--- config.mk ---
export PLATFORM = asap7
export DESIGN_NAME = gpca_seq
export DESIGN_NICKNAME = d
export VERILOG_FILES = /design/src/rtl/gpca_seq.sv
export SDC_FILE = /design/constraint.sdc
export NUM_CORES = 1
export LEC_CHECK = 0
export BUFFER_PORTS_ARGS = -buffer_cell BUFx2_ASAP7_75t_R
export CORE_MARGIN = 3
export CORE_UTILIZATION = 40
export CORNER = BC
export DETAILED_ROUTE_END_ITERATION = 10
export GPL_ROUTABILITY_DRIVEN = 0
export SYNTH_ARGS = -nofsm -noshare
export SYNTH_HDL_FRONTEND = slang
export SYNTH_SLANG_ARGS = --single-unit
--- constraint.sdc ---
# times in ps, capacitances in fF
create_clock -name clk -period 387 [get_ports clk]
set_clock_uncertainty 20 [all_clocks]
set_input_delay 58.05 -clock clk [delete_from_list [all_inputs] [get_ports clk]]
set_output_delay 58.05 -clock clk [all_outputs]
set_load 10 [all_outputs]
--- src/rtl/gpca_seq.sv ---
// gpca_seq: iterative multiply/divide sequencer.
// Two rows of the controlled add/subtract array are applied each RUN cycle,
// so a W-bit operation retires in W/2 cycles.
module gpca_seq #(
  parameter int unsigned W = 4
) (
  input  logic             clk,
  input  logic             rst_n,
  input  logic             start_i,
  input  logic             mode_i,
  input  logic [W-1:0]     a_i,
  input  logic [W-1:0]     b_i,
  output logic             busy_o,
  output logic             done_o,
  output logic [2*W-1:0]   result_o,
  output logic             dbz_o
);

  localparam int unsigned HALF = W / 2;
  localparam int unsigned CW   = $clog2(HALF + 1);
  localparam int unsigned AW   = 2 * W + 1;

  typedef enum logic [1:0] {
    S_IDLE = 2'd0,
    S_RUN  = 2'd1,
    S_DZ   = 2'd2,
    S_DONE = 2'd3
  } state_e;

  state_e            state_q, state_d;
  logic              mode_q, mode_d;
  logic [W-1:0]      opa_q, opa_d;   // multiplicand / dividend (shifts left in divide)
  logic [W-1:0]      opb_q, opb_d;   // multiplier (shifts right in multiply) / divisor
  logic [AW-1:0]     acc_q, acc_d;
  logic [CW-1:0]     cnt_q, cnt_d;
  logic [2*W-1:0]    result_q, result_d;
  logic              dbz_q, dbz_d;
  logic              busy_q, busy_d;
  logic              done_q, done_d;

  logic [AW-1:0]     mul_r0, mul_r1, div_r0, div_r1, acc_step;

  // One shift-add row: add multiplicand into the upper half when the bit is set, then shift right.
  function automatic logic [AW-1:0] mul_row(input logic [AW-1:0] acc,
                                             input logic [W-1:0]  mcand,
                                             input logic          mbit);
    logic [W:0] hi;
    hi = acc[2*W:W];
    if (mbit) begin
      hi = (W+1)'(acc[2*W-1:W]) + (W+1)'(mcand);
    end
    return {1'b0, hi, acc[W-1:1]};
  endfunction

  // One restoring row: shift in a dividend bit, trial-subtract the divisor,
  // and let the borrow select between keeping the difference and restoring.
  function automatic logic [AW-1:0] div_row(input logic [AW-1:0] acc,
                                             input logic          dbit,
                                             input logic [W-1:0]  dvsr);
    logic [W:0]   tmp;
    logic [W+1:0] diff;
    logic         sub_ok;
    logic [W-1:0] rem_n;
    tmp    = {acc[2*W-1:W], dbit};
    diff   = (W+2)'(tmp) - (W+2)'(dvsr);
    sub_ok = ~diff[W+1];
    rem_n  = sub_ok ? diff[W-1:0] : tmp[W-1:0];
    return {1'b0, rem_n, acc[W-2:0], sub_ok};
  endfunction

  // Two array rows evaluated combinationally per RUN cycle.
  always_comb begin
    mul_r0   = mul_row(acc_q,  opa_q, opb_q[0]);
    mul_r1   = mul_row(mul_r0, opa_q, opb_q[1]);
    div_r0   = div_row(acc_q,  opa_q[W-1], opb_q);
    div_r1   = div_row(div_r0, opa_q[W-2], opb_q);
    acc_step = mode_q ? div_r1 : mul_r1;
  end

  // Next-state, datapath and registered-output decode.
  always_comb begin
    state_d  = state_q;
    mode_d   = mode_q;
    opa_d    = opa_q;
    opb_d    = opb_q;
    acc_d    = acc_q;
    cnt_d    = cnt_q;
    result_d = result_q;
    dbz_d    = dbz_q;

    case (state_q)
      S_IDLE, S_DONE: begin
        if (start_i) begin
          mode_d  = mode_i;
          opa_d   = a_i;
          opb_d   = b_i;
          acc_d   = '0;
          cnt_d   = CW'(HALF);
          state_d = (mode_i && (b_i == '0)) ? S_DZ : S_RUN;
        end else if (state_q == S_DONE) begin
          state_d = S_IDLE;
        end
      end
      S_RUN: begin
        acc_d = acc_step;
        cnt_d = cnt_q - CW'(1);
        if (mode_q) begin
          opa_d = opa_q << 2;
        end else begin
          opb_d = opb_q >> 2;
        end
        if (cnt_q == CW'(1)) begin
          result_d = acc_step[2*W-1:0];
          dbz_d    = 1'b0;
          state_d  = S_DONE;
        end
      end
      S_DZ: begin
        result_d = {opa_q, {W{1'b1}}};
        dbz_d    = 1'b1;
        state_d  = S_DONE;
      end
      default: state_d = S_IDLE;
    endcase

    busy_d = (state_d == S_RUN) || (state_d == S_DZ);
    done_d = (state_d == S_DONE);
  end

  // State and datapath registers.
  always_ff @(posedge clk or negedge rst_n) begin
    if (!rst_n) begin
      state_q  <= S_IDLE;
      mode_q   <= 1'b0;
      opa_q    <= '0;
      opb_q    <= '0;
      acc_q    <= '0;
      cnt_q    <= '0;
      result_q <= '0;
      dbz_q    <= 1'b0;
      busy_q   <= 1'b0;
      done_q   <= 1'b0;
    end else begin
      state_q  <= state_d;
      mode_q   <= mode_d;
      opa_q    <= opa_d;
      opb_q    <= opb_d;
      acc_q    <= acc_d;
      cnt_q    <= cnt_d;
      result_q <= result_d;
      dbz_q    <= dbz_d;
      busy_q   <= busy_d;
      done_q   <= done_d;
    end
  end

  assign busy_o   = busy_q;
  assign done_o   = done_q;
  assign result_o = result_q;
  assign dbz_o    = dbz_q;

endmodule

==> qor.yml, run 1 <==
firstDrtPassIters: 3
drive_gt1_frac: 0.313
drt-m2-wl_um: 301
synthMostInstantiatedCell: "INVx1"
synthXorXnorAreaFrac: 0.0308
io_pins: 23
fin_nets: 348
synth_area_leader_cell: "DFFASRHQNx1"
period_needed_ps: 361
die_area_um2: 241
cp.required_ps: 395
die_y_um: 15.5
portBuffers: 22
holdBufCountCts: 0
synth_fa_ha_area_frac: 0.0557
worst_slew_margin_rel: 0.638
yosysSeqAreaShare: 0.333
synth_seq_cells: 32
row_count: 34
max_clock_freq_mhz: 2770
grt.overflow.total: 0
syn_to_final_growth_pct: 14.9
cts_resized: 0
synth_compound_area_frac: 0.272
worstSetupPathType: "register to register"
routedWlPerCell_um: 2.01
synth_comb_area_leader: "compound AO/OA/AOI/OAI gates"
path_max_fanout: 5
drv_slew: 0
clock-sinks: 32
placed_cell_area_um2: 41.1
postRouteAntennaNets: 0
drc: 0
synth_area_leaders: "DFFASRHQNx1 33%, AO21x1 4.8%, FAx1 4.5%, INVx1 4.3%, AND3x1 4.1%"
h-tree-depth: 2
n_fill_cell: 470
yosysWarningCount: 1
synthFlopType: "DFFASRHQNx1"
clock_latency_ps: 38
dr_total_vias: 2669
cts_inserted_buffers: 5
finalCritPeriodShare: 0.934
m3_wirelength_um: 390
timing.max_cap.violations: 0
antenna_cells: 0
critPathArrivalTime_ps: 369
synthSimpleGateAreaFrac: 0.218
fin_area_um2: 41.8
coreArea_um2: 87.2
reg2reg_slack_ps: 26
avgSynthCellArea_um2: 0.134
tritoncts: "done"
grt_pass1_vias: 2444
cts_setup_buffers: 0
netlist.area_leader.share: 0.333
async_flop_share: 1.00
die_w_um: 15.5
grt_max_degree: 33
grt_usage: 0.0397
yosysUniqueCellTypes: 44
finalWirelength_um: 798
via_per_inst: 6.72
setup_tns_ps: 0
routed.top_layer: "M5"
startpoint_type: "register"
wl_m4_um: 85
max_slew.worst_pin.slew_ps: 116
rsz0062_at_grt: "no"
status: "completed"
hp-class: "input pin to asynchronous set/reset pin"
cts_root_buffer: "BUFx2"
end_kind: "register"
clockBufferDepth: 2
syn_inst: 271
syn_area_um2: 36.4
setup_viol: 0
path_clk_slew_ps: 25
grt_pass1_wl_mm: 1.27
dp_hpwl_um: 639
hold_violations: 0
initial_core_util: 0.417
drtIter0Drc: 80
synth_common_cells: "36 x INVx1, 32 x DFFASRHQNx1, 20 x AO21x1, 17 x AND3x1, 17 x NAND2x1"
[cell type report]
class                           count  area (µm²)  share of cell area
Timing Repair Buffer               34        2.65              0.0635
Inverter                           42        1.98              0.0474
Clock inverter                      1      0.0875             0.00209
Tap cell                           68        1.98              0.0474
Clock buffer                        7       0.612              0.0146
Multi-Input combinational cell    181        21.0               0.501
Sequential cell                    32        12.1               0.290
Tie cell                           32        1.40              0.0335
[flip-flops by register name, summed over array words and instances, names as in the netlist]
name and count:
opb_q 4, done_o 1, cnt_q 2, mode_q 1, dbz_o 1, opa_q 4, acc_q 8, result_o 8
busy_o 1, state_q 2
[cells in the final DEF (no fill, tap or decap), types with 3 or more instances in the layout]
cell	Yosys	routed
AND2x2	14	14
AND3x1	17	17
AND4x1	5	5
AO211x2	3	3
AO21x1	20	20
AO22x1	3	3
AO32x1	4	4
AOI211x1	3	3
AOI21x1	11	11
AOI221x1	5	5
AOI22x1	3	3
BUFx2	12	28
BUFx3	0	12
DFFASRHQNx1	32	32
FAx1	8	8
INVx1	36	36
INVx2	4	4
MAJx2	3	3
NAND2x1	17	17
NOR2x1	8	8
OA211x2	8	8
OA21x2	6	6
OAI22x1	4	4
OR2x2	6	6
OR3x1	6	6
OR4x1	3	3
OR5x1	3	3
TIEHIx1	1	32
XNOR2x2	6	6
[metrics by stage]
stage,instances,hold slack [ps],utilization,setup slack [ps]
after floorplan,302,16.0,-,16.3
after global placement,389,17.6,0.471,33.2
after detailed placement,389,18.0,0.471,28.3
after CTS,397,10.6,0.479,25.7
after global routing,397,8.08,0.479,8.85
final,397,10.0,0.479,25.6
[worst paths after layout]
path | startpoint | to | cells after the start
worst min-delay path | rst_n | result_o[7] | 1
worst max-delay path | acc_q[5] | acc_q[6] | 15
max in group asynchronous | rst_n | opb_q[2] | 1
worst min register to register | acc_q[3] | acc_q[3] | 1
worst max register to register | acc_q[5] | acc_q[6] | 15
min in group clk | a_i[0] | opa_q[0] | 2
[worst max-delay path, stage by stage (launching register included)]
cell and delay (ps):
DFFASRHQNx1 51, INVx3 15, FAx1 17, INVx1 13, FAx1 29, AO21x1 25, FAx1 20, INVx1 12
FAx1 17, INVx1 12, FAx1 33, NAND2x1 9, OA21x2 14, AO222x2 31, AOI221x1 14, AO32x1 19
[cells by family (layout without fill, tap and decap cells)]
logic type / Yosys count / in the layout
simple gates: 85 / 85
compound gates: 78 / 78
buf+inv: 57 / 84
flops: 32 / 32
fa+ha+maj: 11 / 11
xor+xnor: 7 / 7
other cells: 1 / 32
[per-layer routing]
layer  up-vias  global-route usage
M1        1009                   -
M2        1502              0.0879
M3         140              0.0777
M4          18              0.0170
M5           0             0.00993
M6           0                   0
M7           -                   0
Power of run 1 is not shown: default switching activity piles up to over one toggle a cycle in this logic, so the estimate is an artifact.
==> run 2: changes to the inputs <==
--- a/config.mk
+++ b/config.mk
@@ -5,6 +5,7 @@
 export SDC_FILE = /design/constraint.sdc
 export NUM_CORES = 1
 export LEC_CHECK = 0
+export ABC_AREA = 1
 export BUFFER_PORTS_ARGS = -buffer_cell BUFx2_ASAP7_75t_R
 export CORE_MARGIN = 3
 export CORE_UTILIZATION = 40
==> qor.yml, run 2 <==
setup_tns_ps: 0
hp-class: "input pin to asynchronous set/reset pin"
grt_pass1_vias: 2197
fin_nets: 351
grt_usage: 0.0382
synthFlopType: "DFFASRHQNx1"
path_max_fanout: 3
grt.overflow.total: 0
cts_inserted_buffers: 5
synth_seq_cells: 32
hold_violations: 0
startpoint_type: "register"
final_core_util: 0.486
placed_cell_area_um2: 39.7
yosysUniqueCellTypes: 35
cp.required_ps: 392
syn_to_final_growth_pct: 14.9
yosysSeqAreaShare: 0.345
netlist.area_leader.share: 0.345
setup_ws_ps: 44.0
dr_total_vias: 2406
synth_area_leader_cell: "DFFASRHQNx1"
tritoncts: "done"
clockBufferDepth: 2
drive_gt1_frac: 0.238
synthMostInstantiatedCell: "INVx1"
critPathArrivalTime_ps: 348
worst_slew_margin_rel: 0.650
initial_core_util: 0.423
final_cell_mix: "54 x INVx1, 32 x DFFASRHQNx1, 32 x TIEHIx1"
cts_root_buffer: "BUFx2"
postRouteAntennaNets: 0
worstSetupPathType: "register to register"
coreArea_um2: 83.2
synth_area_leaders: "DFFASRHQNx1 34%, OAI21x1 8.0%, AO21x1 7.7%, INVx1 6.7%, NOR2x1 6.0%"
cts_setup_buffers: 0
holdBufCountCts: 0
via_per_inst: 6.05
max_clock_freq_mhz: 2920
firstDrtPassIters: 2
ir_drop_mv: 5.01
fin_total_pwr_mw: 1.29
io_pins: 23
max_slew.worst_pin.slew_ps: 112
setup_viol: 0
grt_max_degree: 33
preCtsSetupSlack_ps: 47.2
instances_no_fill: 398
avgSynthCellArea_um2: 0.129
routedWlPerCell_um: 1.80
holdWs_ps: 11.2
dp_hpwl_um: 588
die_w_um: 15.4
drtIter0Drc: 38
syn_area_um2: 35.2
powerDensity_nw_per_um2: 32000
final_common_cell: "INVx1"
die_y_um: 15.4
rsz0062_at_grt: "no"
period_needed_ps: 343
drv_slew: 0
h-tree-depth: 2
synth_common_cells: "54 x INVx1, 32 x DFFASRHQNx1, 31 x AO21x1, 24 x NOR2x1, 24 x OAI21x1"
clock_latency_ps: 38
die_area_um2: 237
finalCritPeriodShare: 0.886
row_count: 33
status: "completed"
finalWirelength_um: 718
syn_inst: 273
timing.max_cap.violations: 0
clock-sinks: 32
antenna_cells: 0
fin_area_um2: 40.4
grt_pass1_wl_mm: 1.14
place_inst: 390
cts_resized: 0
rr_worst_depth: 16
end_kind: "register"
power.leakage_nw: 19.9
yosysWarningCount: 1
drc: 0
portBuffers: 22
path_clk_slew_ps: 24
async_flop_share: 1.00
## run 2: per-layer routing
metal | routed length, µm | GRT usage | up-vias
M1 | - | - | 937
M2 | 288 | 0.0815 | 1355
M3 | 352 | 0.0765 | 99
M4 | 66 | 0.0203 | 15
M5 | 10 | 0.00652 | 0
M6 | 0 | 0 | 0
M7 | 0 | 0 | -
## run 2: report_power, final
group	switching [mW]	internal [mW]
combinational	0.571	0.390
sequential	0.0595	0.194
clock	0.0454	0.0339
total	0.675	0.617
## run 2: logic make-up (layout without fill, tap and decap cells)
group | count (synthesis) | in the layout | synth area share
AOI/OAI and AO/OA | 87 | 87 | 0.268
xor gates and xnor gates | 11 | 11 | 0.0501
DFF | 32 | 32 | 0.345
other | 1 | 32 | 0.00124
adders and majority gates | 8 | 8 | 0.0464
and+or+nand+nor | 65 | 65 | 0.181
buffers and inverters | 69 | 97 | 0.108
## run 2: layout make-up
class / count / area (µm²)
repair buffers: 28 / 2.13
fillers: 478 / 42.8
clock inverters: 1 / 0.0875
well taps: 66 / 1.92
clock buffers: 7 / 0.612
flip-flops and latches: 32 / 12.1
multi-input cells: 171 / 19.2
tie cells: 32 / 1.40
inverters: 61 / 2.92
## run 2: path summary, 6_finish.rpt
check                      slack [ps]          end        start
min in group clk                   12       mode_q       mode_i
max reg2reg                        44     acc_q[6]     opa_q[1]
min reg2reg                        18  result_o[5]  result_o[5]
max in group asynchronous         307     opb_q[1]        rst_n
max                                44     acc_q[6]     opa_q[1]
min                                11        dbz_o        rst_n
## run 2: critical path: stages, from the launching register on
cell and delay (ps):
DFFASRHQNx1 55, INVx1 22, FAx1 16, INVx1 13, FAx1 30, INVx1 9, OA21x2 17, INVx1 10
FAx1 18, INVx1 12, FAx1 17, INVx1 13, FAx1 28, INVx1 8, AO21x1 17, OAI21x1 8
AO22x1 17
(Power assumes the default switching activity.)
==> run 3: changes to the inputs <==
--- a/config.mk
+++ b/config.mk
@@ -6,7 +6,7 @@
 export NUM_CORES = 1
 export LEC_CHECK = 0
 export ABC_AREA = 1
-export BUFFER_PORTS_ARGS = -buffer_cell BUFx2_ASAP7_75t_R
+export BUFFER_PORTS_ARGS = -buffer_cell BUFx3_ASAP7_75t_R
 export CORE_MARGIN = 3
 export CORE_UTILIZATION = 40
 export CORNER = BC
==> qor.yml, run 3 (synthesis gave the netlist of run 2 again) <==
status: "completed"
grt_pass1_wl_mm: 1.17
ir_drop_mv: 5.25
worst_slew_margin_rel: 0.712
end_kind: "register"
syn_to_final_growth_pct: 15.8
drive_gt1_frac: 0.238
die_w_um: 15.4
h-tree-depth: 2
clock_latency_ps: 38
rr_worst_depth: 16
max_slew.worst_pin.slew_ps: 92.2
path_max_fanout: 3
clock-sinks: 32
grt.overflow.total: 0
reg2reg_slack_ps: 40
max_clock_freq_mhz: 2880
hp-class: "input pin to asynchronous set/reset pin"
final_core_util: 0.490
setup_tns_ps: 0
cts_setup_buffers: 0
worstReg2RegEnd: "acc_q[6]"
drtIter0Drc: 66
drv_slew: 0
place_inst: 390
grt_usage: 0.0390
cp.required_ps: 392
initial_core_util: 0.423
drc: 0
period_needed_ps: 347
timing.max_cap.violations: 0
via_per_inst: 6.21
path_clk_slew_ps: 24
startpoint_type: "register"
m3_wirelength_um: 358
final_common_cell: "INVx1"
holdWs_ps: 0.805
drt-m2-wl_um: 285
firstDrtPassIters: 4
io_pins: 23
finalCritPeriodShare: 0.897
routedWlPerCell_um: 1.86
portBuffers: 22
setup_viol: 0
tritoncts: "done"
finalWirelength_um: 742
cts_inserted_buffers: 5
critPathArrivalTime_ps: 352
hold_violations: 0
holdBufCountCts: 0
r2r_start: "opa_q[1]"
antenna_cells: 0
clockBufferDepth: 2
grt_pass1_vias: 2225
grt_max_degree: 33
worstSetupPathType: "register to register"
dp_hpwl_um: 598
powerDensity_nw_per_um2: 32000
row_count: 33
fin_nets: 351
rsz0062_at_grt: "no"
die_y_um: 15.4
instances_no_fill: 398
dr_total_vias: 2472
cts_root_buffer: "BUFx2"
cts_resized: 0
wl_m4_um: 84
postRouteAntennaNets: 0
die_area_um2: 237
final_cell_mix: "54 x INVx1, 32 x DFFASRHQNx1, 32 x TIEHIx1"
power.leakage_nw: 20.4
coreArea_um2: 83.2
## run 3: cell types whose count changed in the layout (fill, tap and decap cells not counted)
cell | before | now
BUFx2 | 28 | 6
BUFx3 | 6 | 28
## run 3: where the power goes
group / switching [mW] / internal [mW]
Combinational: 0.575 / 0.397
Sequential: 0.0596 / 0.194
Clock: 0.0453 / 0.0339
## run 3: routing by layer
metal | GRT usage | part of all wire
M7 | 0 | 0
M6 | 0 | 0
M5 | 0.00652 | 0.019
M4 | 0.0196 | 0.11
M3 | 0.0764 | 0.48
M2 | 0.0866 | 0.38
## run 3: critical path, stage by stage, from the launching register on
cell,delay (ps)
DFFASRHQNx1,55
INVx1,19
FAx1,19
INVx1,12
FAx1,31
INVx1,9
OA21x2,17
INVx1,10
FAx1,18
INVx1,12
FAx1,17
INVx1,13
FAx1,29
INVx1,9
AO21x1,17
OAI21x1,8
AO22x1,17
## run 3: worst max path at each step
stage              from          end  slack [ps]  cells past startpoint
6_report       opa_q[1]     acc_q[6]          40                     16
2_1_floorplan  acc_q[5]     acc_q[6]          41                     16
3_5_place_dp   opa_q[1]     acc_q[6]          46                     16
3_3_place_gp   opa_q[1]     acc_q[6]          52                     16
4_1_cts        opa_q[1]     acc_q[6]          43                     16
5_1_grt        opa_q[1]  result_o[6]          25                     17
## run 3: metrics by stage
stage	setup WS, ps	power (mW)	area [µm²]
finish	39.8	1.31	40.8
global route	24.6	1.36	40.8
CTS	42.9	1.31	40.8
detailed placement	46.4	1.23	40.1
global placement	51.8	1.23	40.1
floorplan	41.3	1.12	36.6
## run 3: final cells by class
type / count / area, µm²
fillers: 481 / 42.5
multi-input cells: 171 / 19.2
flip-flops and latches: 32 / 12.1
inverters: 61 / 2.92
repair buffers: 28 / 2.45
well taps: 66 / 1.92
tie cells: 32 / 1.40
clock buffers: 7 / 0.612
clock inverters: 1 / 0.0875
